Note: the PDK is modified. The flow below ran on ASAP7 with modified .lib files, in which the cells' delays, pin capacitances and power were randomly rescaled. The results are therefore not those of the original ASAP7. The other PDK files (.lef, .gds, wire RC) are unchanged.

File: src/rtl/ctrl_pkg.sv
// Shared types and constants for the sequencing control unit: FSM state
// encoding, opcode map and the opcode-width legality check.
package ctrl_pkg;

    typedef enum logic [2:0] {
        ST_FETCH  = 3'd0,
        ST_DECODE = 3'd1,
        ST_EXEC   = 3'd2,
        ST_WB     = 3'd3,
        ST_HALT   = 3'd4
    } ctrl_state_t;

    localparam logic [3:0] OP_ALU = 4'd0;
    localparam logic [3:0] OP_CMP = 4'd1;
    localparam logic [3:0] OP_LD  = 4'd2;
    localparam logic [3:0] OP_ST  = 4'd3;
    localparam logic [3:0] OP_IN  = 4'd4;
    localparam logic [3:0] OP_OUT = 4'd5;
    localparam logic [3:0] OP_J   = 4'd6;
    localparam logic [3:0] OP_JC  = 4'd7;

    function automatic bit opcode_w_legal(input int w);
        return (w == 3) || (w == 4);
    endfunction

endpackage

File: src/rtl/ctrl_decoder.sv
// Combinational opcode classifier: registered opcode -> one-hot class bits.
// Codes 8..15 (reachable only with a 4-bit opcode) classify as illegal.
module ctrl_decoder
    import ctrl_pkg::*;
#(
    parameter int OPCODE_W = 3
) (
    input  logic [OPCODE_W-1:0] i_opcode,
    output logic                o_is_alu,
    output logic                o_is_mem_rd,
    output logic                o_is_mem_wr,
    output logic                o_is_io_in,
    output logic                o_is_io_out,
    output logic                o_is_jmp,
    output logic                o_is_jc,
    output logic                o_is_cmp,
    output logic                o_is_illegal
);

    logic [3:0] w_op4;

    if (OPCODE_W == 4) begin : g_w4
        assign w_op4 = i_opcode;
    end else begin : g_w3
        assign w_op4 = {1'b0, i_opcode};
    end

    always_comb begin
        o_is_alu     = 1'b0;
        o_is_mem_rd  = 1'b0;
        o_is_mem_wr  = 1'b0;
        o_is_io_in   = 1'b0;
        o_is_io_out  = 1'b0;
        o_is_jmp     = 1'b0;
        o_is_jc      = 1'b0;
        o_is_cmp     = 1'b0;
        o_is_illegal = 1'b0;
        case (w_op4)
            OP_ALU:  o_is_alu    = 1'b1;
            OP_CMP:  o_is_cmp    = 1'b1;
            OP_LD:   o_is_mem_rd = 1'b1;
            OP_ST:   o_is_mem_wr = 1'b1;
            OP_IN:   o_is_io_in  = 1'b1;
            OP_OUT:  o_is_io_out = 1'b1;
            OP_J:    o_is_jmp    = 1'b1;
            OP_JC:   o_is_jc     = 1'b1;
            default: o_is_illegal = 1'b1;
        endcase
    end

endmodule

File: src/rtl/seq_control_unit.sv
// Multi-cycle FETCH/DECODE/EXEC/WB sequencer driving the datapath strobes.
// Build option CTRL_ILLEGAL_TRAP_EN: unassigned opcodes halt instead of NOP.
module seq_control_unit
    import ctrl_pkg::*;
#(
    parameter int OPCODE_W = 3
) (
    input  logic                clk,
    input  logic                rst,
    input  logic                instr_valid,
    input  logic [OPCODE_W-1:0] opcode,
    output logic                instr_ack,
    input  logic                flag_neq,
    input  logic                mem_ready,
    input  logic                io_ready,
    output logic                J,
    output logic                JC,
    output logic                INA,
    output logic                RM,
    output logic                WM,
    output logic                SIN,
    output logic                SOUT,
    output logic                WR,
    output logic                NEQ,
    output logic                pc_inc,
    output logic                busy,
    output logic                halted
);

    if (!opcode_w_legal(OPCODE_W)) begin : g_bad_opcode_w
        $error("seq_control_unit: OPCODE_W must be 3 or 4");
    end

    ctrl_state_t         r_state;
    ctrl_state_t         w_next;
    logic [OPCODE_W-1:0] r_opcode;
    logic w_is_alu, w_is_mem_rd, w_is_mem_wr, w_is_io_in, w_is_io_out;
    logic w_is_jmp, w_is_jc, w_is_cmp, w_is_illegal;

    ctrl_decoder #(.OPCODE_W(OPCODE_W)) u_dec (
        .i_opcode     (r_opcode),
        .o_is_alu     (w_is_alu),
        .o_is_mem_rd  (w_is_mem_rd),
        .o_is_mem_wr  (w_is_mem_wr),
        .o_is_io_in   (w_is_io_in),
        .o_is_io_out  (w_is_io_out),
        .o_is_jmp     (w_is_jmp),
        .o_is_jc      (w_is_jc),
        .o_is_cmp     (w_is_cmp),
        .o_is_illegal (w_is_illegal)
    );

    always_ff @(posedge clk) begin
        if (rst) begin
            r_state  <= ST_FETCH;
            r_opcode <= '0;
        end else begin
            r_state <= w_next;
            if (r_state == ST_FETCH && instr_valid)
                r_opcode <= opcode;
        end
    end

    always_comb begin
        w_next    = r_state;
        instr_ack = 1'b0;
        J         = 1'b0;
        JC        = 1'b0;
        INA       = 1'b0;
        RM        = 1'b0;
        WM        = 1'b0;
        SIN       = 1'b0;
        SOUT      = 1'b0;
        WR        = 1'b0;
        NEQ       = 1'b0;
        pc_inc    = 1'b0;
        busy      = 1'b0;
        halted    = 1'b0;
        case (r_state)
            ST_FETCH: begin
                instr_ack = 1'b1;
                if (instr_valid) w_next = ST_DECODE;
            end
            ST_DECODE: begin
                busy   = 1'b1;
                w_next = ST_EXEC;
            end
            ST_EXEC: begin
                busy   = 1'b1;
                w_next = ST_FETCH;
                // Memory/I-O classes hold their strobe in EXEC until the matching ready.
                if (w_is_alu) begin
                    INA    = 1'b1;
                    w_next = ST_WB;
                end else if (w_is_cmp) begin
                    NEQ    = 1'b1;
                    pc_inc = 1'b1;
                end else if (w_is_jmp) begin
                    J = 1'b1;
                end else if (w_is_jc) begin
                    JC     = flag_neq;
                    pc_inc = !flag_neq;
                end else if (w_is_mem_rd) begin
                    RM     = 1'b1;
                    w_next = mem_ready ? ST_WB : ST_EXEC;
                end else if (w_is_io_in) begin
                    SIN    = 1'b1;
                    w_next = io_ready ? ST_WB : ST_EXEC;
                end else if (w_is_mem_wr) begin
                    WM     = 1'b1;
                    pc_inc = mem_ready;
                    w_next = mem_ready ? ST_FETCH : ST_EXEC;
                end else if (w_is_io_out) begin
                    SOUT   = 1'b1;
                    pc_inc = io_ready;
                    w_next = io_ready ? ST_FETCH : ST_EXEC;
                end else if (w_is_illegal) begin
`ifdef CTRL_ILLEGAL_TRAP_EN
                    w_next = ST_HALT;
`else
                    pc_inc = 1'b1;
`endif
                end
            end
            ST_WB: begin
                busy   = 1'b1;
                WR     = 1'b1;
                pc_inc = 1'b1;
                w_next = ST_FETCH;
            end
            ST_HALT: begin
`ifdef CTRL_ILLEGAL_TRAP_EN
                halted = 1'b1;
`else
                w_next = ST_FETCH;
`endif
            end
            default: w_next = ST_FETCH;
        endcase
    end

endmodule
File: config.mk
export PLATFORM = asap7
export DESIGN_NAME = seq_control_unit
export DESIGN_NICKNAME = d
export VERILOG_FILES = /design/src/rtl/ctrl_pkg.sv /design/src/rtl/ctrl_decoder.sv /design/src/rtl/seq_control_unit.sv
export SDC_FILE = /design/constraint.sdc
export NUM_CORES = 1
export LEC_CHECK = 0
export ABC_AREA = 1
export BUFFER_PORTS_ARGS = -buffer_cell BUFx3_ASAP7_75t_R
export CORE_MARGIN = 1
export CORE_UTILIZATION = 45
export CORNER = TC
export DETAILED_ROUTE_END_ITERATION = 10
export PLACE_DENSITY = 0.76
export SETUP_SLACK_MARGIN = 15.0
export SLEW_MARGIN = 20
export SYNTH_ARGS = -nofsm -noshare
export SYNTH_HDL_FRONTEND = slang
export SYNTH_HIERARCHICAL = 1
export SYNTH_MINIMUM_KEEP_SIZE = 0
export SYNTH_SLANG_ARGS = --single-unit
export TC_NLDM_LIB_FILES = /design/modified/asap7sc7p5t_AO_RVT_TT_nldm_211120.lib /design/modified/asap7sc7p5t_INVBUF_RVT_TT_nldm_220122.lib /design/modified/asap7sc7p5t_OA_RVT_TT_nldm_211120.lib /design/modified/asap7sc7p5t_SIMPLE_RVT_TT_nldm_211120.lib /design/modified/asap7sc7p5t_SEQ_RVT_TT_nldm_220123.lib
File: constraint.sdc
# times in ps, capacitances in fF
create_clock -name clk -period 330 [get_ports clk]
set_clock_uncertainty 15 [all_clocks]
set_input_delay 33 -clock clk [delete_from_list [all_inputs] [get_ports clk]]
set_output_delay 33 -clock clk [all_outputs]
set_load 2 [all_outputs]
File: asap7_excerpts/config.mk
# Some lines of asap7/config.mk
# A value set with ?= is a default, which the design's own settings replace.
export DONT_USE_CELLS          = *x1p*_ASAP7* *xp*_ASAP7*
export DONT_USE_CELLS          += SDF* ICG*
export PLACE_DENSITY ?= 0.60
export MIN_ROUTING_LAYER       ?= M2
export MIN_CLK_ROUTING_LAYER   ?= M4
export MAX_ROUTING_LAYER       ?= M7
File: asap7_excerpts/tech.lef
# Some lines of asap7/lef/asap7_tech_1x_201209.lef
LAYER M2
  TYPE ROUTING ;
  DIRECTION HORIZONTAL ;
  WIDTH 0.018 ;
  PITCH 0.045 0.036 ;
END M2
LAYER M3
  TYPE ROUTING ;
  DIRECTION VERTICAL ;
  PITCH 0.036 ;
  WIDTH 0.018 ;
END M3
LAYER M4
  TYPE ROUTING ;
  DIRECTION HORIZONTAL ;
  PITCH 0.048 ;
  WIDTH 0.024 ;
END M4
LAYER M5
  TYPE ROUTING ;
  DIRECTION VERTICAL ;
  PITCH 0.048 ;
  WIDTH 0.024 ;
END M5
LAYER M6
  TYPE ROUTING ;
  DIRECTION HORIZONTAL ;
  PITCH 0.064 ;
  WIDTH 0.032 ;
END M6
LAYER M7
  TYPE ROUTING ;
  DIRECTION VERTICAL ;
  PITCH 0.064 ;
  WIDTH 0.032 ;
  TYPE ROUTING ;
  DIRECTION VERTICAL ;
END M7
# Some lines of asap7/lef/asap7sc7p5t_28_R_1x_220121a.lef
SITE asap7sc7p5t
  CLASS CORE ;
  SIZE 0.054 BY 0.270 ;
END asap7sc7p5t
File: asap7_excerpts/setRC.tcl
# Some lines of asap7/setRC.tcl
# Resistance in kohm and capacitance in fF, per um of wire. Final timing uses extracted values instead.
set_layer_rc -layer M2 -resistance 4.62311E-02 -capacitance 1.84542E-01
set_layer_rc -layer M3 -resistance 3.63251E-02 -capacitance 1.53955E-01
set_layer_rc -layer M4 -resistance 2.03083E-02 -capacitance 1.89434E-01
set_layer_rc -layer M5 -resistance 1.93005E-02 -capacitance 1.71593E-01
set_layer_rc -layer M6 -resistance 1.18619E-02 -capacitance 1.76146E-01
set_layer_rc -layer M7 -resistance 1.25311E-02 -capacitance 1.47030E-01
set_wire_rc -signal -resistance 3.23151E-02 -capacitance 1.73323E-01
set_wire_rc -clock -resistance 5.13971E-02 -capacitance 1.44549E-01
File: asap7_excerpts/modified/cells.lib
/* Modified .lib (not the original ASAP7 values) */
/* Excerpt of the modified library that the flow read. It holds, for a selection of cell families,
   the type with the most instances after synthesis of the first run. It also covers part of the
   worst setup path after layout of the first run. Delay tables are given for some arcs of that
   path, cut to the rows and columns near its slews and loads. The other tables are samples, cut to
   their first index points. Units and nominal conditions, the same in each file, are given once.
   Other cells, attributes and tables are omitted. */
/* /design/modified/asap7sc7p5t_AO_RVT_TT_nldm_211120.lib (modified) */
library (asap7sc7p5t_AO_RVT_TT_nldm_211120) {
  delay_model : table_lookup;
  capacitive_load_unit (1,ff);
  leakage_power_unit : "1pW";
  time_unit : "1ps";
  voltage_unit : "1V";
  input_threshold_pct_fall : 50;
  input_threshold_pct_rise : 50;
  nom_voltage : 0.7;
  output_threshold_pct_fall : 50;
  output_threshold_pct_rise : 50;
  slew_lower_threshold_pct_fall : 10;
  slew_lower_threshold_pct_rise : 10;
  slew_upper_threshold_pct_fall : 90;
  slew_upper_threshold_pct_rise : 90;
  lu_table_template (delay_template_7x7_x1) {
    variable_1 : input_net_transition;
    variable_2 : total_output_net_capacitance;
  }
  cell (AOI21x1_ASAP7_75t_R) {
    area : 0.11664;
    leakage_power () {
      value : 215.83;
    }
    pin (Y) {
      direction : output;
      function : "(!A1 * !B) + (!A2 * !B)";
      timing () {
        related_pin : "A1";
        timing_sense : negative_unate;
        timing_type : combinational;
        cell_rise (delay_template_7x7_x1) {
          index_1 ("5, 10, 20");
          index_2 ("0.36, 0.72, 1.44");
          values ( \
            "10.6912, 12.6906, 16.5324", \
            "12.3231, 14.3035, 18.1683", \
            "14.758, 17.1421, 21.4369" \
          );
        }
      }
    }
    pin (A1) {
      direction : input;
      capacitance : 0.990143;
      rise_capacitance : 0.977959;
      fall_capacitance : 0.990143;
    }
    pin (A2) {
      direction : input;
      capacitance : 0.857327;
      rise_capacitance : 0.857327;
      fall_capacitance : 0.856594;
    }
    pin (B) {
      direction : input;
      capacitance : 1.00959;
      rise_capacitance : 1.00959;
      fall_capacitance : 1.00784;
    }
  }
}
/* /design/modified/asap7sc7p5t_INVBUF_RVT_TT_nldm_220122.lib (modified) */
library (asap7sc7p5t_INVBUF_RVT_TT_nldm_211120) {
  lu_table_template (delay_template_7x7_x1) {
    variable_1 : input_net_transition;
    variable_2 : total_output_net_capacitance;
  }
  power_lut_template (power_template_7x7_x1) {
    variable_1 : input_transition_time;
    variable_2 : total_output_net_capacitance;
  }
  cell (BUFx2_ASAP7_75t_R) {
    area : 0.0729;
    leakage_power () {
      value : 225.103;
    }
    pin (Y) {
      direction : output;
      function : "A";
    }
    pin (A) {
      direction : input;
      capacitance : 0.496879;
      rise_capacitance : 0.496879;
      fall_capacitance : 0.496834;
    }
  }
  cell (BUFx6f_ASAP7_75t_R) {
    area : 0.1458;
    pin (Y) {
      direction : output;
      function : "A";
      timing () {
        related_pin : "A";
        timing_sense : positive_unate;
        timing_type : combinational;
        cell_fall (delay_template_7x7_x1) {
          index_1 ("10, 20, 40");
          index_2 ("2.88, 5.76");
          values ( \
            "18.9238, 21.3317", \
            "22.7486, 25.1224", \
            "29.1829, 31.6745" \
          );
        }
      }
    }
    pin (A) {
      direction : input;
      capacitance : 1.11867;
      rise_capacitance : 1.11757;
      fall_capacitance : 1.11867;
    }
  }
  cell (INVx1_ASAP7_75t_R) {
    area : 0.04374;
    leakage_power () {
      value : 100.783;
    }
    pin (Y) {
      direction : output;
      function : "!A";
      internal_power () {
        related_pin : "A";
        rise_power (power_template_7x7_x1) {
          index_1 ("5, 10");
          index_2 ("0.72, 1.44");
          values ( \
            "0.133734, 0.137233", \
            "0.127861, 0.131162" \
          );
        }
      }
    }
    pin (A) {
      direction : input;
      capacitance : 0.495942;
      rise_capacitance : 0.495942;
      fall_capacitance : 0.495718;
    }
  }
  cell (INVx3_ASAP7_75t_R) {
    area : 0.0729;
    pin (Y) {
      direction : output;
      function : "!A";
      timing () {
        related_pin : "A";
        timing_sense : negative_unate;
        timing_type : combinational;
        cell_fall (delay_template_7x7_x1) {
          index_1 ("10, 20, 40, 80, 160");
          index_2 ("1.44, 2.88, 5.76, 11.52");
          values ( \
            "8.87426, 11.517, 15.8474, 24.5383", \
            "11.5728, 15.1632, 20.659, 29.5883", \
            "15.0442, 20.0405, 27.5863, 38.8586", \
            "19.4269, 26.3922, 36.8886, 52.4746", \
            "24.9134, 34.4005, 48.8973, 70.7069" \
          );
        }
      }
    }
    pin (A) {
      direction : input;
      capacitance : 1.41349;
      rise_capacitance : 1.41259;
      fall_capacitance : 1.41349;
    }
  }
}
/* /design/modified/asap7sc7p5t_OA_RVT_TT_nldm_211120.lib (modified) */
library (asap7sc7p5t_OA_RVT_TT_nldm_211120) {
  lu_table_template (delay_template_7x7_x1) {
    variable_1 : input_net_transition;
    variable_2 : total_output_net_capacitance;
  }
  cell (OA21x2_ASAP7_75t_R) {
    area : 0.10206;
    leakage_power () {
      value : 238.281;
    }
    pin (Y) {
      direction : output;
      function : "(A1 * B) + (A2 * B)";
      timing () {
        related_pin : "A1";
        timing_sense : positive_unate;
        timing_type : combinational;
        cell_rise (delay_template_7x7_x1) {
          index_1 ("5, 10");
          index_2 ("1.44, 2.88");
          values ( \
            "32.1834, 37.8104", \
            "34.5039, 40.1272" \
          );
        }
      }
    }
    pin (A1) {
      direction : input;
      capacitance : 0.565778;
      rise_capacitance : 0.558088;
      fall_capacitance : 0.565778;
    }
    pin (A2) {
      direction : input;
      capacitance : 0.596589;
      rise_capacitance : 0.595602;
      fall_capacitance : 0.596589;
    }
    pin (B) {
      direction : input;
      capacitance : 0.584107;
      rise_capacitance : 0.584107;
      fall_capacitance : 0.576413;
    }
  }
}
/* /design/modified/asap7sc7p5t_SIMPLE_RVT_TT_nldm_211120.lib (modified) */
library (asap7sc7p5t_SIMPLE_RVT_TT_nldm_211120) {
  lu_table_template (delay_template_7x7_x1) {
    variable_1 : input_net_transition;
    variable_2 : total_output_net_capacitance;
  }
  power_lut_template (power_template_7x7_x1) {
    variable_1 : input_transition_time;
    variable_2 : total_output_net_capacitance;
  }
  cell (AND3x1_ASAP7_75t_R) {
    area : 0.08748;
    leakage_power () {
      value : 108.821;
    }
    pin (Y) {
      direction : output;
      function : "(A * B * C)";
      timing () {
        related_pin : "A";
        timing_sense : positive_unate;
        timing_type : combinational;
        cell_rise (delay_template_7x7_x1) {
          index_1 ("5, 10, 20");
          index_2 ("0.72, 1.44");
          values ( \
            "31.7596, 37.2441", \
            "33.6386, 39.1916", \
            "37.7944, 43.1878" \
          );
        }
      }
    }
    pin (A) {
      direction : input;
      capacitance : 0.477702;
      rise_capacitance : 0.477173;
      fall_capacitance : 0.477702;
    }
    pin (B) {
      direction : input;
      capacitance : 0.447942;
      rise_capacitance : 0.447942;
      fall_capacitance : 0.438292;
    }
    pin (C) {
      direction : input;
      capacitance : 0.447355;
      rise_capacitance : 0.447355;
      fall_capacitance : 0.436814;
    }
  }
  cell (NAND2x1_ASAP7_75t_R) {
    area : 0.08748;
    leakage_power () {
      value : 129.554;
    }
    pin (Y) {
      direction : output;
      function : "(!A) + (!B)";
      timing () {
        related_pin : "A";
        timing_sense : negative_unate;
        timing_type : combinational;
        cell_fall (delay_template_7x7_x1) {
          index_1 ("10, 20");
          index_2 ("0.72, 1.44, 2.88, 5.76");
          values ( \
            "7.5786, 9.40892, 12.9929, 20.0843", \
            "9.14756, 11.3012, 15.1254, 22.2438" \
          );
        }
      }
      internal_power () {
        related_pin : "B";
        rise_power (power_template_7x7_x1) {
          index_1 ("5, 10");
          index_2 ("0.72, 1.44, 2.88");
          values ( \
            "0.267575, 0.278219, 0.28684", \
            "0.257048, 0.265388, 0.275034" \
          );
        }
      }
    }
    pin (A) {
      direction : input;
      capacitance : 0.762441;
      rise_capacitance : 0.762441;
      fall_capacitance : 0.734558;
    }
    pin (B) {
      direction : input;
      capacitance : 0.762555;
      rise_capacitance : 0.761409;
      fall_capacitance : 0.762555;
    }
  }
  cell (NOR2x1_ASAP7_75t_R) {
    area : 0.08748;
    leakage_power () {
      value : 132.942;
    }
    pin (Y) {
      direction : output;
      function : "(!A * !B)";
      timing () {
        related_pin : "A";
        timing_sense : negative_unate;
        timing_type : combinational;
        cell_rise (delay_template_7x7_x1) {
          index_1 ("5, 10, 20");
          index_2 ("0.72, 1.44");
          values ( \
            "13.1995, 17.1897", \
            "15.338, 19.3596", \
            "18.7332, 23.2083" \
          );
        }
      }
    }
    pin (A) {
      direction : input;
      capacitance : 0.871183;
      rise_capacitance : 0.838456;
      fall_capacitance : 0.871183;
    }
    pin (B) {
      direction : input;
      capacitance : 0.884947;
      rise_capacitance : 0.884947;
      fall_capacitance : 0.882798;
    }
  }
  cell (OR3x1_ASAP7_75t_R) {
    area : 0.08748;
    leakage_power () {
      value : 112.617;
    }
    pin (Y) {
      direction : output;
      function : "(A) + (B) + (C)";
      timing () {
        related_pin : "B";
        timing_sense : positive_unate;
        timing_type : combinational;
        cell_fall (delay_template_7x7_x1) {
          index_1 ("10, 20, 40");
          index_2 ("0.72, 1.44, 2.88");
          values ( \
            "30.5705, 34.4071, 40.7606", \
            "33.1337, 36.9719, 43.3217", \
            "37.9276, 41.8126, 48.2145" \
          );
        }
      }
      timing () {
        related_pin : "C";
        timing_sense : positive_unate;
        timing_type : combinational;
        cell_fall (delay_template_7x7_x1) {
          index_1 ("5, 10, 20");
          index_2 ("0.72, 1.44, 2.88");
          values ( \
            "29.9178, 33.7432, 40.1007", \
            "31.1092, 34.9578, 41.3245", \
            "33.3439, 37.1871, 43.5275" \
          );
        }
      }
    }
    pin (A) {
      direction : input;
      capacitance : 0.414056;
      rise_capacitance : 0.414056;
      fall_capacitance : 0.412588;
    }
    pin (B) {
      direction : input;
      capacitance : 0.387143;
      rise_capacitance : 0.37922;
      fall_capacitance : 0.387143;
    }
    pin (C) {
      direction : input;
      capacitance : 0.387344;
      rise_capacitance : 0.378681;
      fall_capacitance : 0.387344;
    }
  }
  cell (TIELOx1_ASAP7_75t_R) {
    area : 0.04374;
    leakage_power () {
      value : 1.78804;
    }
    pin (L) {
      direction : output;
      function : "0";
    }
  }
}
/* /design/modified/asap7sc7p5t_SEQ_RVT_TT_nldm_220123.lib (modified) */
library (asap7sc7p5t_SEQ_RVT_TT_nldm_220123) {
  lu_table_template (delay_template_7x7) {
    variable_1 : input_net_transition;
    variable_2 : total_output_net_capacitance;
  }
  power_lut_template (passive_power_template_7x1) {
    variable_1 : input_transition_time;
  }
  cell (DFFHQNx1_ASAP7_75t_R) {
    area : 0.2916;
    leakage_power () {
      value : 264.198;
    }
    pin (QN) {
      direction : output;
      function : "IQN";
      timing () {
        related_pin : "CLK";
        timing_sense : non_unate;
        timing_type : rising_edge;
        cell_rise (delay_template_7x7) {
          index_1 ("10, 20");
          index_2 ("0.72, 1.44, 2.88, 5.76");
          values ( \
            "58.8197, 64.7225, 74.3276, 90.4277", \
            "62.7622, 68.6668, 78.2708, 94.3721" \
          );
        }
      }
    }
    pin (CLK) {
      direction : input;
      capacitance : 0.32282;
      rise_capacitance : 0.322638;
      fall_capacitance : 0.32282;
      internal_power () {
        when : "(!D * !QN)";
        fall_power (passive_power_template_7x1) {
          index_1 ("5, 10");
          values ( \
            "0.677128, 0.673078" \
          );
        }
      }
    }
    pin (D) {
      direction : input;
      capacitance : 0.379999;
      rise_capacitance : 0.379999;
      fall_capacitance : 0.37788;
    }
    ff (IQN,IQNN) {
      clocked_on : "CLK";
      next_state : "!D";
    }
  }
}
# results with the modified .lib
== Word level (Yosys, flattened, before mapping) ==
Cells that the tools add are included.
Word-level totals
  latch bits: 0
  memories kept: 0
  input port bits: 9
  output and inout bits: 13
  memory bits (writable): 0
  register bits: 6
  logic and storage cells: 98
  bits in read-only memories: 0
Operators by class
  muxes and demuxes: 79
  $mul: 0
  bitwise operators: 0
  $add $sub $neg: 0
  $lt $le $gt $ge: 0
  shift operators: 0
  reductions and logical operators: 6
  eq/ne operators: 11
  div/mod/pow operators: 0
Operator list (number)
  1-bit 2-to-1 mux: 66
  2-bit 2-to-1 mux: 10
  3-bit by 2-bit == test with 1-bit output, second input constant: 4
  3-bit == test, second input constant: 4
  3-bit one-hot mux with 3 select lines: 1
  8-bit OR reduction: 1
  3-bit by 1-bit == test with 1-bit output, second input constant: 2
  4-bit zero test: 1
  3-bit zero test: 1
  3-bit 2-to-1 mux: 1
  3-bit OR reduction: 1
  2-bit inequality test, second input constant: 1
  1-bit one-hot mux with 2 select lines: 1
  1-bit logical AND: 1
  1-bit zero test: 1

== Depth between registers and ports, before layout ==
Gate-level depths: netlist of the first run.
  word-level depth: 12
  gate-level depth with buffers: 14
  gate-level depth less buffers: 13

== Modules after synthesis ==
The synthesis of the first run kept the hierarchy.
Modules (own cells, without submodules)
  seq_control_unit: instances 1, area each 7.582 sq um, cells each 80, sequential area each 1.458 sq um
  ctrl_decoder: instances 1, area each 2.552 sq um, cells each 22, sequential area each 0.000 sq um

== Least setup slack after synthesis of the first run ==
OpenSTA, ideal clock, no wires.
  path kind: reg2out
  start point: reg r_opcode[0]
  end point: out WM
  stages on the path, launching flop included: 10
  data arrival time: 287.1 ps
  path slack: -5.1 ps
  path buffers: 0
  cells stage by stage: DFFHQNx1 INVx1 INVx4 NAND3x1 INVx2 OR3x1 INVx1 NAND2x1 OR3x1 INVx1
RTL lines
  start: declaration: line seq_control_unit.sv:36  | logic [OPCODE_W-1:0] r_opcode;
  start signal: assignment: line seq_control_unit.sv:60  | r_opcode <= opcode;
  3-bit == test: line ctrl_decoder.sv:38  | case (w_op4)
  1-bit 2-to-1 mux: line ctrl_decoder.sv:38
  via w_is_jmp: line seq_control_unit.sv:38  | logic w_is_jmp, w_is_jc, w_is_cmp, w_is_illegal;
  1-bit 2-to-1 mux: line seq_control_unit.sv:98  | end else if (w_is_jmp) begin
  1-bit 2-to-1 mux: line seq_control_unit.sv:95  | end else if (w_is_cmp) begin
  1-bit 2-to-1 mux: line seq_control_unit.sv:92  | if (w_is_alu) begin
  1-bit 2-to-1 mux: line seq_control_unit.sv:79  | case (r_state)
  end: declaration: line seq_control_unit.sv:20  | output logic WM,
The timed path passes the listed nets, and every way through them passes these cells.

== Worst setup path in the final report of the first run ==
  start point: reg r_opcode[0]
  end point: out WM
RTL lines (line)
  3-bit by 1-bit == test with 1-bit output: ctrl_decoder.sv:38
  1-bit 2-to-1 mux: ctrl_decoder.sv:38
  via w_is_cmp: seq_control_unit.sv:38
  1-bit 2-to-1 mux: seq_control_unit.sv:95
  1-bit 2-to-1 mux: seq_control_unit.sv:92
  1-bit 2-to-1 mux: seq_control_unit.sv:79
The timed path passes the listed nets, and every way through them passes these cells.

== Use of the excerpt's cells after synthesis of the first run ==
Cells by type
  INVx1: number 25, area of all instances 1.094 sq um
  NAND2x1: number 18, area of all instances 1.575 sq um
  NOR2x1: number 8, area of all instances 0.700 sq um
  OR3x1: number 7, area of all instances 0.612 sq um
  DFFHQNx1: number 5, area of all instances 1.458 sq um
  AOI21x1: number 3, area of all instances 0.350 sq um
  AND3x1: number 2, area of all instances 0.175 sq um
  BUFx2: number 2, area of all instances 0.146 sq um
  INVx3: number 2, area of all instances 0.146 sq um
  TIELOx1: number 2, area of all instances 0.087 sq um
  OA21x2: number 1, area of all instances 0.102 sq um
  other types (12): number 27, area of all instances 3.689 sq um
  total: number 102, area of all instances 10.133 sq um

== Slew, load and delay along the final worst setup path of the first run ==
With extracted wires. A load is pins plus wire; the timer also models wire resistance, so a delay can differ from the table's value at that load.
Start of the path
  path kind: reg2out
  clock arrival at the launching flip-flop: 36.2 ps
Arcs
  DFFHQNx1: timing arc CLK->QN, edge in and out rise->rise, input wire delay 0.0 ps, slew at the input 11.2 ps, output load 2.61 fF, arc delay 72.9 ps, arrival at the output 109.0 ps
  INVx3: timing arc A->Y, edge in and out rise->fall, input wire delay 0.3 ps, slew at the input 42.6 ps, output load 4.17 fF, arc delay 23.7 ps, arrival at the output 133.0 ps
  BUFx6f: timing arc A->Y, edge in and out fall->fall, input wire delay 0.5 ps, slew at the input 27.9 ps, output load 4.03 fF, arc delay 26.1 ps, arrival at the output 159.6 ps
  NAND3x2: timing arc C->Y, edge in and out fall->rise, input wire delay 0.4 ps, slew at the input 10.7 ps, output load 1.57 fF, arc delay 14.4 ps, arrival at the output 174.4 ps
  INVx3: timing arc A->Y, edge in and out rise->fall, input wire delay 0.2 ps, slew at the input 17.0 ps, output load 1.33 fF, arc delay 10.5 ps, arrival at the output 185.0 ps
  OR3x1: timing arc C->Y, edge in and out fall->fall, input wire delay 0.1 ps, slew at the input 10.4 ps, output load 1.54 fF, arc delay 35.4 ps, arrival at the output 220.6 ps
  INVx2: timing arc A->Y, edge in and out fall->rise, input wire delay 0.0 ps, slew at the input 18.8 ps, output load 1.99 fF, arc delay 16.7 ps, arrival at the output 237.3 ps
  NAND2x1: timing arc A->Y, edge in and out rise->fall, input wire delay 0.2 ps, slew at the input 19.0 ps, output load 1.49 fF, arc delay 11.2 ps, arrival at the output 248.7 ps
  OR3x1: timing arc B->Y, edge in and out fall->fall, input wire delay 0.1 ps, slew at the input 13.2 ps, output load 0.57 fF, arc delay 30.6 ps, arrival at the output 279.4 ps
  INVx1: timing arc A->Y, edge in and out fall->rise, input wire delay 0.0 ps, slew at the input 11.4 ps, output load 0.62 fF, arc delay 12.0 ps, arrival at the output 291.4 ps
  BUFx3: timing arc A->Y, edge in and out rise->rise, input wire delay 0.0 ps, slew at the input 12.6 ps, output load 2.20 fF, arc delay 20.5 ps, arrival at the output 311.9 ps
End of the path
  data arrival time: 312.1 ps
  data required time: 282.0 ps
  path slack: -30.1 ps

# results with the modified .lib
==> results of run 1 <==
[Yosys cell counts (all sizes together), types with 2 or more instances]
cell type  number
AND3            2
AOI21           3
AOI211          2
BUF             3
DFFHQN          5
INV            36
NAND2          20
NAND3           9
NOR2            9
OR3             7
TIELO           2
[power by group through the flow]
stage	registers [mW]	logic, mW	clock network [mW]
2_1_floorplan	0.0326	0.0639	0
4_1_cts	0.0327	0.0910	0.0194
6_report	0.0326	0.0974	0.0192
3_3_place_gp	0.0329	0.0829	0
5_1_grt	0.0328	0.101	0.0205
3_5_place_dp	0.0330	0.0836	0
[tightest hold or removal path: stages]
cell and delay (ps):
BUFx3 15, NOR2x1 14, AOI211x1 13
[layer usage]
metal	vias up	track usage, %
M7	-	0
M6	0	0
M5	0	2.266
M4	11	2.214
M3	28	10.04
M2	386	8.666
M1	361	-
[sequential cells by signal (all words and copies together) (netlist names)]
| name | count |
|---|---|
| r_opcode | 3 |
| r_state | 2 |
[cell type report]
type	instances	share of cell area [%]
multi-input cells	56	43.97
repair buffers	35	22.03
inverters	36	14.86
flip-flops and latches	5	9.970
well taps	34	6.780
clock buffers	3	1.496
tie cells	2	0.5982
clock inverters	1	0.2991
[placed cells by master (no fill, tap or decap), types with 3 or more instances in the layout]
cell,instances
BUFx2,4
INVx4,3
BUFx6f,3
NOR2x2,3
BUFx3,31
NAND2x1,18
DFFHQNx1,5
OR3x1,7
NAND3x1,7
AOI21x1,3
NOR2x1,6
INVx3,5
INVx1,19
INVx2,8
[path summary, 6_finish.rpt]
| path | startpoint | end | slack [ps] | cells past startpoint |
|---|---|---|---|---|
| setup / recovery | r_opcode[0] | WM | -30 | 10 |
| setup reg to reg | r_opcode[0] | r_state[1] | 38 | 10 |
| hold reg to reg | r_opcode[2] | r_opcode[2] | 76 | 2 |
| hold / removal | opcode[2] | r_opcode[2] | 10 | 3 |
[logic make-up (layout without fill, tap and decap cells)]
family | after synthesis | in the layout | share of synthesized area [%]
AOI/OAI and AO/OA | 7 | 7 | 8.777
buffers and inverters | 39 | 75 | 23.74
DFF | 5 | 5 | 14.39
other | 2 | 2 | 0.8633
and+or+nand+nor | 49 | 49 | 52.23
[repair_timing]
item | 4_1_cts | 5_1_grt
pin swaps | 2 | 4
resized for setup | 10 | 4
setup endpoints to repair | 8 | 8
hold endpoints to repair | 3 | 0
setup buffers | 3 | 3
hold buffers | 1 | 0
==> flow_results.xml, run 1 <==
<?xml version="1.0" encoding="UTF-8"?>
<metrics>
  <group name="run_status">
    <metric name="run_status" unit="">finished, violations left</metric>
    <metric name="failed_checks" unit="">negative setup slack</metric>
  </group>
  <group name="timing">
    <metric name="report.final.hold_viol_count" unit="">0</metric>
    <metric name="max-slew-margin-rel" unit="%">79.31</metric>
    <metric name="clock.fmax" unit="GHz">2.777</metric>
    <metric name="report.final.setup_viol" unit="">8</metric>
    <metric name="rsz0062_at_grt" unit="">yes</metric>
    <metric name="slew_viol_final" unit="">0</metric>
    <metric name="tightestPinTransition" unit="ps">66.19</metric>
    <metric name="fin_crit_sh" unit="%">109.1</metric>
    <metric name="fin_crit" unit="ps">360.1</metric>
    <metric name="post-route-worst-setup-slack" unit="ps">-30.10</metric>
    <metric name="worst_hold_slack" unit="ps">9.640</metric>
    <metric name="setup-tns-final" unit="ps">-183.0</metric>
  </group>
  <group name="clock_network">
    <metric name="clockRootBuffer" unit="">BUFx2</metric>
    <metric name="cts.sinks" unit="">5</metric>
    <metric name="clock_path_buffers" unit="">2</metric>
    <metric name="cts_tree" unit="">done</metric>
    <metric name="clock_tree.htree_level_count" unit="">1</metric>
    <metric name="cts.reportedPaths.clkPinSlew" unit="ps">11</metric>
    <metric name="worstSkewPairLatency" unit="ps">36</metric>
    <metric name="cts-buffers-inserted" unit="">3</metric>
  </group>
  <group name="die">
    <metric name="floorplan.die.width" unit="um">6.745</metric>
    <metric name="fp.dieArea" unit="um2">45.50</metric>
    <metric name="die_h" unit="um">6.745</metric>
    <metric name="floorplan.initialDensity" unit="%">46.99</metric>
    <metric name="row_count" unit="">17</metric>
    <metric name="number_of_i_o_pins" unit="">22</metric>
    <metric name="core-area" unit="um2">21.56</metric>
  </group>
  <group name="logic_synthesis">
    <metric name="synth-async-reset-ratio" unit="%">0</metric>
    <metric name="synth_cells" unit="">102</metric>
    <metric name="synth.lib_cells_used.distinct" unit="">23</metric>
    <metric name="synth_top_area_share" unit="%">15.54</metric>
    <metric name="synthDominantAreaCellType" unit="">NAND2x1</metric>
    <metric name="synth.avg_cell_area" unit="um2">0.09934</metric>
    <metric name="synth-warning-count" unit="">33</metric>
    <metric name="syn-num-nets" unit="">111</metric>
    <metric name="yosysSeqAreaShare" unit="%">14.39</metric>
    <metric name="yosys_register_bits" unit="">5</metric>
    <metric name="mappedNetlistArea" unit="um2">10.13</metric>
    <metric name="synthTopCellsByArea" unit="">NAND2x1, DFFHQNx1, NAND3x1</metric>
    <metric name="synth_ff_type" unit="">DFFHQNx1</metric>
  </group>
  <group name="power">
    <metric name="cellPowerDensity" unit="nW/um2">10200</metric>
    <metric name="vdd_drop_max" unit="V">0.004837</metric>
    <metric name="p_seq_share" unit="%">21.9</metric>
    <metric name="report.power.total" unit="mW">0.1492</metric>
    <metric name="power_leakage" unit="nW">23.64</metric>
    <metric name="pwr-share-clk" unit="%">12.9</metric>
    <metric name="switching_share" unit="%">35.15</metric>
    <metric name="power.combinational.fraction" unit="%">65.3</metric>
    <metric name="p_int" unit="mW">0.09671</metric>
    <metric name="netSwitchingPower" unit="mW">0.05244</metric>
  </group>
  <group name="critical_path">
    <metric name="crit_path_start_kind" unit="">register</metric>
    <metric name="timing.critical_path.buf_inv" unit="">6</metric>
    <metric name="crit_arrival" unit="ps">312</metric>
    <metric name="worstSetupEndpointType" unit="">primary output</metric>
    <metric name="crit_fanout" unit="">3</metric>
    <metric name="cp.required" unit="ps">282</metric>
    <metric name="worst_path_dominant_cell_family" unit="">buffers and inverters</metric>
    <metric name="critPathMaxStageDelay" unit="ps">73</metric>
    <metric name="crit_path_top_delay_cell" unit="">DFFHQNx1</metric>
    <metric name="crit_type" unit="">reg -&gt; out</metric>
    <metric name="cp_cell_sequence" unit="">INVx3 -&gt; BUFx6f -&gt; NAND3x2 -&gt; INVx3 -&gt; OR3x1 -&gt; INVx2 -&gt; NAND2x1 -&gt; OR3x1 -&gt; INVx1 -&gt; BUFx3</metric>
  </group>
  <group name="job">
    <metric name="maxCapViolations" unit="">0</metric>
  </group>
  <group name="drt">
    <metric name="topRoutingLayerUsed" unit="">M5</metric>
    <metric name="detail-route-antenna-nets" unit="">0</metric>
    <metric name="drc_viols" unit="">0</metric>
    <metric name="detail_route.wirelength.m2" unit="um">57</metric>
    <metric name="drt_iter0_markers" unit="">1</metric>
    <metric name="drtPass1Iterations" unit="">2</metric>
    <metric name="wirelength" unit="um">167</metric>
    <metric name="drt-wirelength-per-cell" unit="um">0.9709</metric>
    <metric name="drt-vias-per-instance" unit="">4.570</metric>
    <metric name="m3RoutedLength" unit="um">86</metric>
    <metric name="via_count" unit="">786</metric>
    <metric name="m4RoutedLength" unit="um">13</metric>
  </group>
  <group name="placed_design">
    <metric name="place.detailed.hpwl" unit="um">145.3</metric>
    <metric name="post_place_setup_slack" unit="ps">0.6523</metric>
    <metric name="gp_congestion" unit="">0.4797</metric>
    <metric name="postPlaceCellArea" unit="um2">13.27</metric>
    <metric name="post-place-cells" unit="">161</metric>
    <metric name="buffer_ports.inserted" unit="">20</metric>
  </group>
  <group name="global_routing">
    <metric name="overflow_left_after_global_routing" unit="">0</metric>
    <metric name="grt_max_degree" unit="">7</metric>
    <metric name="grt_first_pass_wirelength" unit="um">275</metric>
    <metric name="all_layer_gr_usage" unit="%">4.749</metric>
    <metric name="grt_pass1_vias" unit="">762</metric>
  </group>
  <group name="finish">
    <metric name="layout-drive-gt1-share" unit="%">47.10</metric>
    <metric name="multi_input_area" unit="um2">6.430</metric>
    <metric name="layout.area.seq" unit="um2">1.458</metric>
    <metric name="fillCellCount" unit="">114</metric>
    <metric name="final_design_area_no_fill" unit="um2">14.62</metric>
    <metric name="diodes" unit="">0</metric>
    <metric name="post-route-util" unit="%">67.82</metric>
    <metric name="synthToLayoutAreaGrowth" unit="%">44.32</metric>
    <metric name="nNetsFinal" unit="">148</metric>
    <metric name="final_cells" unit="">172</metric>
  </group>
  <group name="hold_path">
    <metric name="min-delay-path-class" unit="">in -&gt; reg</metric>
  </group>
</metrics>
No activity file was read; power rests on OpenSTA's default activity.
==> run 2: changes to the inputs <==
PLACE_DENSITY = 0.71   (was 0.76)
RECOVER_POWER = 50   (was unset)
clock period = 400 ps   (was 330 ps; I/O delays follow)
# results with the modified .lib
==> flow_results.xml, run 2 (synthesis results as in run 1) <==
<?xml version="1.0" encoding="UTF-8"?>
<metrics>
  <group name="power">
    <metric name="power_leakage" unit="nW">20.97</metric>
    <metric name="p_seq_share" unit="%">23.4</metric>
    <metric name="p_int" unit="mW">0.07197</metric>
    <metric name="cellPowerDensity" unit="nW/um2">8246</metric>
    <metric name="report.power.total" unit="mW">0.1127</metric>
    <metric name="netSwitchingPower" unit="mW">0.04066</metric>
    <metric name="power.combinational.fraction" unit="%">62.1</metric>
    <metric name="switching_share" unit="%">36.10</metric>
    <metric name="pwr-share-clk" unit="%">14.5</metric>
    <metric name="vdd_drop_max" unit="V">0.002866</metric>
  </group>
  <group name="drt">
    <metric name="detail-route-antenna-nets" unit="">0</metric>
    <metric name="wirelength" unit="um">167</metric>
    <metric name="drc_viols" unit="">0</metric>
    <metric name="drt-wirelength-per-cell" unit="um">1.000</metric>
    <metric name="drt-vias-per-instance" unit="">4.844</metric>
    <metric name="drtPass1Iterations" unit="">1</metric>
    <metric name="drt_iter0_markers" unit="">0</metric>
    <metric name="m3RoutedLength" unit="um">85</metric>
    <metric name="detail_route.wirelength.m2" unit="um">58</metric>
    <metric name="via_count" unit="">809</metric>
    <metric name="m4RoutedLength" unit="um">14</metric>
  </group>
  <group name="finish">
    <metric name="post-route-util" unit="%">63.35</metric>
    <metric name="final_design_area_no_fill" unit="um2">13.66</metric>
    <metric name="register_bank_with_the_most_flops" unit="">r_opcode</metric>
    <metric name="largest_registers" unit="">r_opcode (3), r_state (2)</metric>
    <metric name="layout.area.seq" unit="um2">1.458</metric>
    <metric name="max_ffs_per_register" unit="">3</metric>
    <metric name="commonest_cells_after_routing_fill_and_taps_aside" unit="">BUFx3, INVx1, NAND2x1</metric>
    <metric name="layout.cells.most_common" unit="">BUFx3</metric>
    <metric name="diodes" unit="">0</metric>
    <metric name="multi_input_area" unit="um2">6.124</metric>
    <metric name="synthToLayoutAreaGrowth" unit="%">34.82</metric>
    <metric name="fillCellCount" unit="">144</metric>
    <metric name="nNetsFinal" unit="">143</metric>
    <metric name="layout-drive-gt1-share" unit="%">40.60</metric>
  </group>
  <group name="timing">
    <metric name="slew_viol_final" unit="">0</metric>
    <metric name="tightestPinTransition" unit="ps">56.74</metric>
    <metric name="post-route-worst-setup-slack" unit="ps">26.24</metric>
    <metric name="rsz0062_at_grt" unit="">no</metric>
    <metric name="fin_crit" unit="ps">373.8</metric>
    <metric name="setup-tns-final" unit="ps">0</metric>
    <metric name="fin_crit_sh" unit="%">93.44</metric>
    <metric name="report.final.setup_viol" unit="">0</metric>
    <metric name="report.final.hold_viol_count" unit="">0</metric>
    <metric name="clock.fmax" unit="GHz">2.676</metric>
    <metric name="max-slew-margin-rel" unit="%">82.27</metric>
  </group>
  <group name="clock_network">
    <metric name="cts.hold.buffers_added" unit="">0</metric>
    <metric name="clock_tree.htree_level_count" unit="">1</metric>
    <metric name="cts.reportedPaths.clkPinSlew" unit="ps">13</metric>
    <metric name="clock_path_buffers" unit="">2</metric>
    <metric name="worstSkewPairLatency" unit="ps">37</metric>
    <metric name="clockRootBuffer" unit="">BUFx2</metric>
    <metric name="cts-buffers-inserted" unit="">3</metric>
    <metric name="cts.sinks" unit="">5</metric>
    <metric name="cts_tree" unit="">done</metric>
  </group>
  <group name="critical_path">
    <metric name="critPathMaxStageDelay" unit="ps">71</metric>
    <metric name="critical_path_cell_count" unit="">10</metric>
    <metric name="crit_type" unit="">reg -&gt; out</metric>
    <metric name="timing.critical_path.buf_inv" unit="">6</metric>
    <metric name="cp.required" unit="ps">345</metric>
    <metric name="worst_path_dominant_cell_family" unit="">buffers and inverters</metric>
    <metric name="worstReg2RegEnd" unit="">r_state[0]</metric>
    <metric name="crit_arrival" unit="ps">319</metric>
    <metric name="worstSetupEndpointType" unit="">primary output</metric>
    <metric name="cp_cell_sequence" unit="">INVx3 -&gt; BUFx3 -&gt; NAND3x1 -&gt; INVx1 -&gt; OR3x1 -&gt; INVx2 -&gt; NAND2x1 -&gt; OR3x1 -&gt; INVx1 -&gt; BUFx3</metric>
    <metric name="reg2reg_from" unit="">r_opcode[1]</metric>
    <metric name="crit_fanout" unit="">4</metric>
    <metric name="crit_path_top_delay_cell" unit="">DFFHQNx1</metric>
    <metric name="rr_worst_depth" unit="">8</metric>
    <metric name="crit_path_start_kind" unit="">register</metric>
    <metric name="reg2reg_slack" unit="ps">131</metric>
  </group>
  <group name="global_routing">
    <metric name="all_layer_gr_usage" unit="%">4.831</metric>
    <metric name="grt_pass1_vias" unit="">714</metric>
    <metric name="grt_max_degree" unit="">7</metric>
    <metric name="grt_first_pass_wirelength" unit="um">279</metric>
    <metric name="overflow_left_after_global_routing" unit="">0</metric>
  </group>
  <group name="die">
    <metric name="floorplan.initialDensity" unit="%">46.99</metric>
    <metric name="die_h" unit="um">6.745</metric>
    <metric name="row_count" unit="">17</metric>
    <metric name="fp.dieArea" unit="um2">45.50</metric>
    <metric name="floorplan.die.width" unit="um">6.745</metric>
    <metric name="core-area" unit="um2">21.56</metric>
    <metric name="number_of_i_o_pins" unit="">22</metric>
  </group>
  <group name="hold_path">
    <metric name="hp-start" unit="">rst</metric>
    <metric name="whs_path_depth" unit="">2</metric>
    <metric name="min_to" unit="">r_state[1]</metric>
    <metric name="min-delay-path-class" unit="">in -&gt; reg</metric>
  </group>
  <group name="placed_design">
    <metric name="post_place_setup_slack" unit="ps">27.76</metric>
    <metric name="postPlaceCellArea" unit="um2">12.55</metric>
    <metric name="place.detailed.hpwl" unit="um">141.6</metric>
    <metric name="gp_congestion" unit="">0.4705</metric>
    <metric name="buffer_ports.inserted" unit="">20</metric>
  </group>
  <group name="job">
    <metric name="maxCapViolations" unit="">0</metric>
  </group>
  <group name="run_status">
    <metric name="run_status" unit="">complete, no violations</metric>
  </group>
</metrics>
run 2: worst max-delay path by stage:
stage	start	endpoint	slack [ps]
floorplan	r_opcode[0]	WM	58
global placement	r_opcode[0]	WM	37
detailed placement	r_opcode[0]	SIN	28
CTS	r_opcode[1]	SIN	17
global route	r_opcode[2]	pc_inc	13
finish	r_opcode[0]	SIN	26
run 2: final cells by class:
cell class	count	area share, %
Clock inverter	1	0.3202
Multi-Input combinational cell	56	44.82
Inverter	36	15.37
Tap cell	34	7.257
Timing Repair Buffer	30	19.32
Clock buffer	3	1.601
Sequential cell	5	10.67
Tie cell	2	0.6403
run 2: worst register-to-register path, delay by kind of cell (launching register included):
kind | cells | stage delay, ps
and+or+nand+nor | 2 | 43
AOI/OAI and AO/OA | 2 | 46
buffers and inverters | 4 | 81
DFF | 1 | 69
run 2: what timing repair did:
action                     CTS  global route
setup endpoints to repair    7             6
setup buffers                2             7
gates resized for setup      4             6
run 2: metal layers:
layer	track usage [%]	vias to the layer above	part of all wire, %
M1	-	352	-
M2	9.602	401	35
M3	9.524	37	51
M4	2.021	19	8.4
M5	2.562	0	5.4
M6	0	0	0
M7	0	-	0
run 2: stage by stage:
stage | hold WS (ps) | cells
6_report | 5.268 | 167
5_1_grt | 4.971 | 167
4_1_cts | 4.507 | 160
3_5_place_dp | 45.20 | 154
3_3_place_gp | 44.86 | 154
2_1_floorplan | 18.64 | 102
run 2: power by group through the flow:
stage          registers, mW  clock network [mW]  logic [mW]
2_1_floorplan         0.0267                   0      0.0526
5_1_grt               0.0265              0.0169      0.0733
6_report              0.0264              0.0163      0.0700
4_1_cts               0.0268              0.0165      0.0655
3_5_place_dp          0.0270                   0      0.0627
3_3_place_gp          0.0269                   0      0.0623
==> run 3: changes to the inputs <==
PLACE_DENSITY = 0.67   (was 0.71)
# results with the modified .lib
==> flow_results.xml, run 3 (synthesis results as in run 1) <==
<?xml version="1.0" encoding="UTF-8"?>
<metrics>
  <group name="run_status">
    <metric name="run_status" unit="">complete, no violations</metric>
  </group>
  <group name="power">
    <metric name="p_seq_share" unit="%">23.0</metric>
    <metric name="p_int" unit="mW">0.07416</metric>
    <metric name="power_leakage" unit="nW">21.61</metric>
    <metric name="cellPowerDensity" unit="nW/um2">8254</metric>
    <metric name="pwr-share-clk" unit="%">13.8</metric>
    <metric name="vdd_drop_max" unit="V">0.003273</metric>
    <metric name="switching_share" unit="%">35.19</metric>
    <metric name="netSwitchingPower" unit="mW">0.04027</metric>
    <metric name="power.combinational.fraction" unit="%">63.2</metric>
  </group>
  <group name="global_routing">
    <metric name="grt_pass1_vias" unit="">779</metric>
    <metric name="overflow_left_after_global_routing" unit="">0</metric>
    <metric name="grt_first_pass_wirelength" unit="um">292</metric>
    <metric name="grt_max_degree" unit="">7</metric>
    <metric name="all_layer_gr_usage" unit="%">5.080</metric>
  </group>
  <group name="finish">
    <metric name="largest_registers" unit="">r_opcode (3), r_state (2)</metric>
    <metric name="synthToLayoutAreaGrowth" unit="%">36.84</metric>
    <metric name="layout.cells.most_common" unit="">BUFx3</metric>
    <metric name="diodes" unit="">0</metric>
    <metric name="layout-drive-gt1-share" unit="%">41.18</metric>
    <metric name="final_cells" unit="">170</metric>
    <metric name="nNetsFinal" unit="">146</metric>
    <metric name="fillCellCount" unit="">145</metric>
    <metric name="register_bank_with_the_most_flops" unit="">r_opcode</metric>
    <metric name="commonest_cells_after_routing_fill_and_taps_aside" unit="">BUFx3, INVx1, NAND2x1</metric>
    <metric name="max_ffs_per_register" unit="">3</metric>
  </group>
  <group name="clock_network">
    <metric name="cts.reportedPaths.clkPinSlew" unit="ps">11</metric>
    <metric name="worstSkewPairLatency" unit="ps">37</metric>
    <metric name="clock_path_buffers" unit="">2</metric>
    <metric name="cts_tree" unit="">done</metric>
    <metric name="cts.sinks" unit="">5</metric>
    <metric name="clock_tree.htree_level_count" unit="">1</metric>
    <metric name="clockRootBuffer" unit="">BUFx2</metric>
    <metric name="cts-buffers-inserted" unit="">3</metric>
  </group>
  <group name="drt">
    <metric name="drc_viols" unit="">0</metric>
    <metric name="drt_iter0_markers" unit="">36</metric>
    <metric name="via_count" unit="">780</metric>
    <metric name="wirelength" unit="um">170</metric>
    <metric name="drt-vias-per-instance" unit="">4.588</metric>
    <metric name="drt-wirelength-per-cell" unit="um">1.000</metric>
    <metric name="drtPass1Iterations" unit="">2</metric>
    <metric name="detail-route-antenna-nets" unit="">0</metric>
  </group>
  <group name="timing">
    <metric name="tightestPinTransition" unit="ps">57.54</metric>
    <metric name="report.final.hold_viol_count" unit="">0</metric>
    <metric name="max-slew-margin-rel" unit="%">82.02</metric>
    <metric name="setup-tns-final" unit="ps">0</metric>
    <metric name="fin_crit" unit="ps">371.0</metric>
    <metric name="fin_crit_sh" unit="%">92.75</metric>
    <metric name="rsz0062_at_grt" unit="">no</metric>
    <metric name="clock.fmax" unit="GHz">2.695</metric>
    <metric name="slew_viol_final" unit="">0</metric>
    <metric name="report.final.setup_viol" unit="">0</metric>
  </group>
  <group name="die">
    <metric name="floorplan.die.width" unit="um">6.745</metric>
    <metric name="core-area" unit="um2">21.56</metric>
    <metric name="die_h" unit="um">6.745</metric>
    <metric name="number_of_i_o_pins" unit="">22</metric>
    <metric name="row_count" unit="">17</metric>
    <metric name="fp.dieArea" unit="um2">45.50</metric>
    <metric name="floorplan.initialDensity" unit="%">46.99</metric>
  </group>
  <group name="critical_path">
    <metric name="crit_path_top_delay_cell" unit="">DFFHQNx1</metric>
    <metric name="worstReg2RegEnd" unit="">r_state[1]</metric>
    <metric name="crit_fanout" unit="">6</metric>
    <metric name="critical_path_cell_count" unit="">12</metric>
    <metric name="crit_path_start_kind" unit="">register</metric>
    <metric name="critPathMaxStageDelay" unit="ps">64</metric>
    <metric name="reg2reg_slack" unit="ps">115</metric>
    <metric name="cp.required" unit="ps">345</metric>
    <metric name="worstSetupEndpointType" unit="">primary output</metric>
    <metric name="reg2reg_from" unit="">r_opcode[2]</metric>
    <metric name="cp_cell_sequence" unit="">INVx1 -&gt; BUFx6f -&gt; INVx8 -&gt; NAND3x2 -&gt; INVx2 -&gt; NOR2x2 -&gt; NAND2x1 -&gt; INVx2 -&gt; NAND2x1 -&gt; OR3x1 -&gt; INVx1 -&gt; BUFx3</metric>
    <metric name="rr_worst_depth" unit="">10</metric>
    <metric name="worst_path_dominant_cell_family" unit="">buffers and inverters</metric>
    <metric name="crit_type" unit="">reg -&gt; out</metric>
    <metric name="timing.critical_path.buf_inv" unit="">7</metric>
    <metric name="crit_arrival" unit="ps">316</metric>
  </group>
  <group name="placed_design">
    <metric name="post-place-cells" unit="">154</metric>
    <metric name="place.detailed.hpwl" unit="um">144.8</metric>
    <metric name="buffer_ports.inserted" unit="">20</metric>
    <metric name="gp_congestion" unit="">0.4686</metric>
  </group>
  <group name="job">
    <metric name="maxCapViolations" unit="">0</metric>
  </group>
  <group name="hold_path">
    <metric name="hp-start" unit="">rst</metric>
    <metric name="whs_path_depth" unit="">2</metric>
    <metric name="min_to" unit="">r_state[1]</metric>
    <metric name="min-delay-path-class" unit="">in -&gt; reg</metric>
  </group>
</metrics>
-- run 3: worst max path at each step --
| stage | start | to | slack, ps |
|---|---|---|---|
| final | r_opcode[2] | WM | 29 |
| after detailed placement | r_opcode[0] | WM | 30 |
| after floorplan | r_opcode[0] | WM | 58 |
| after global placement | r_opcode[0] | WM | 36 |
| after CTS | r_opcode[1] | WM | 16 |
| after global routing | r_opcode[2] | pc_inc | 12 |
-- run 3: worst reg2reg max path: stages, from the launching register on --
cell	delay, ps
DFFHQNx1	64
INVx1	22
BUFx6f	27
INVx8	12
NAND3x1	16
INVx3	13
OR3x1	34
INVx2	17
BUFx3	21
NAND3x1	10
AOI21x1	16
-- run 3: power groups by stage --
stage	registers [mW]	clock network (mW)	logic, mW
global placement	0.0269	0	0.0624
detailed placement	0.0271	0	0.0627
finish	0.0264	0.0158	0.0723
CTS	0.0269	0.0161	0.0655
floorplan	0.0267	0	0.0526
global route	0.0266	0.0168	0.0757
-- run 3: final cells by class --
class                           count  area, um2  area share, %
Tap cell                           34     0.9914          7.150
Timing Repair Buffer               33      2.901          20.93
Multi-Input combinational cell     56      6.065          43.74
Sequential cell                     5      1.458          10.52
Inverter                           36      2.100          15.14
Clock buffer                        3     0.2187          1.577
Tie cell                            2    0.08748         0.6309
Clock inverter                      1    0.04374         0.3155
-- run 3: what timing repair did --
| action | in CTS | in global routing |
|---|---|---|
| hold buffers | 0 | 0 |
| gates resized for setup | 4 | 5 |
| endpoints found under the setup margin | 7 | 6 |
| setup buffers | 2 | 10 |
-- run 3: through the flow --
stage | setup WS (ps) | area (um2) | hold slack, ps | util [%] | total power [mW]
after CTS | 15.55 | 13.09 | 3.903 | 60.72 | 0.1085
after detailed placement | 29.53 | 12.55 | 44.38 | 58.21 | 0.08981
final | 28.98 | 13.87 | 4.704 | 64.30 | 0.1145
after floorplan | 57.93 | 10.13 | 18.64 | - | 0.07928
after global placement | 36.49 | 12.55 | 44.92 | 58.21 | 0.08938
after global routing | 12.41 | 13.87 | 4.802 | 64.30 | 0.1191
-- run 3: layer usage --
metal | vias to the layer above | track usage [%] | wire length (um)
M1 | 358 | - | -
M6 | 0 | 0 | 0
M7 | - | 0 | 0
M4 | 14 | 2.406 | 17
M2 | 372 | 10.44 | 60
M5 | 0 | 1.872 | 8
M3 | 36 | 10.11 | 84
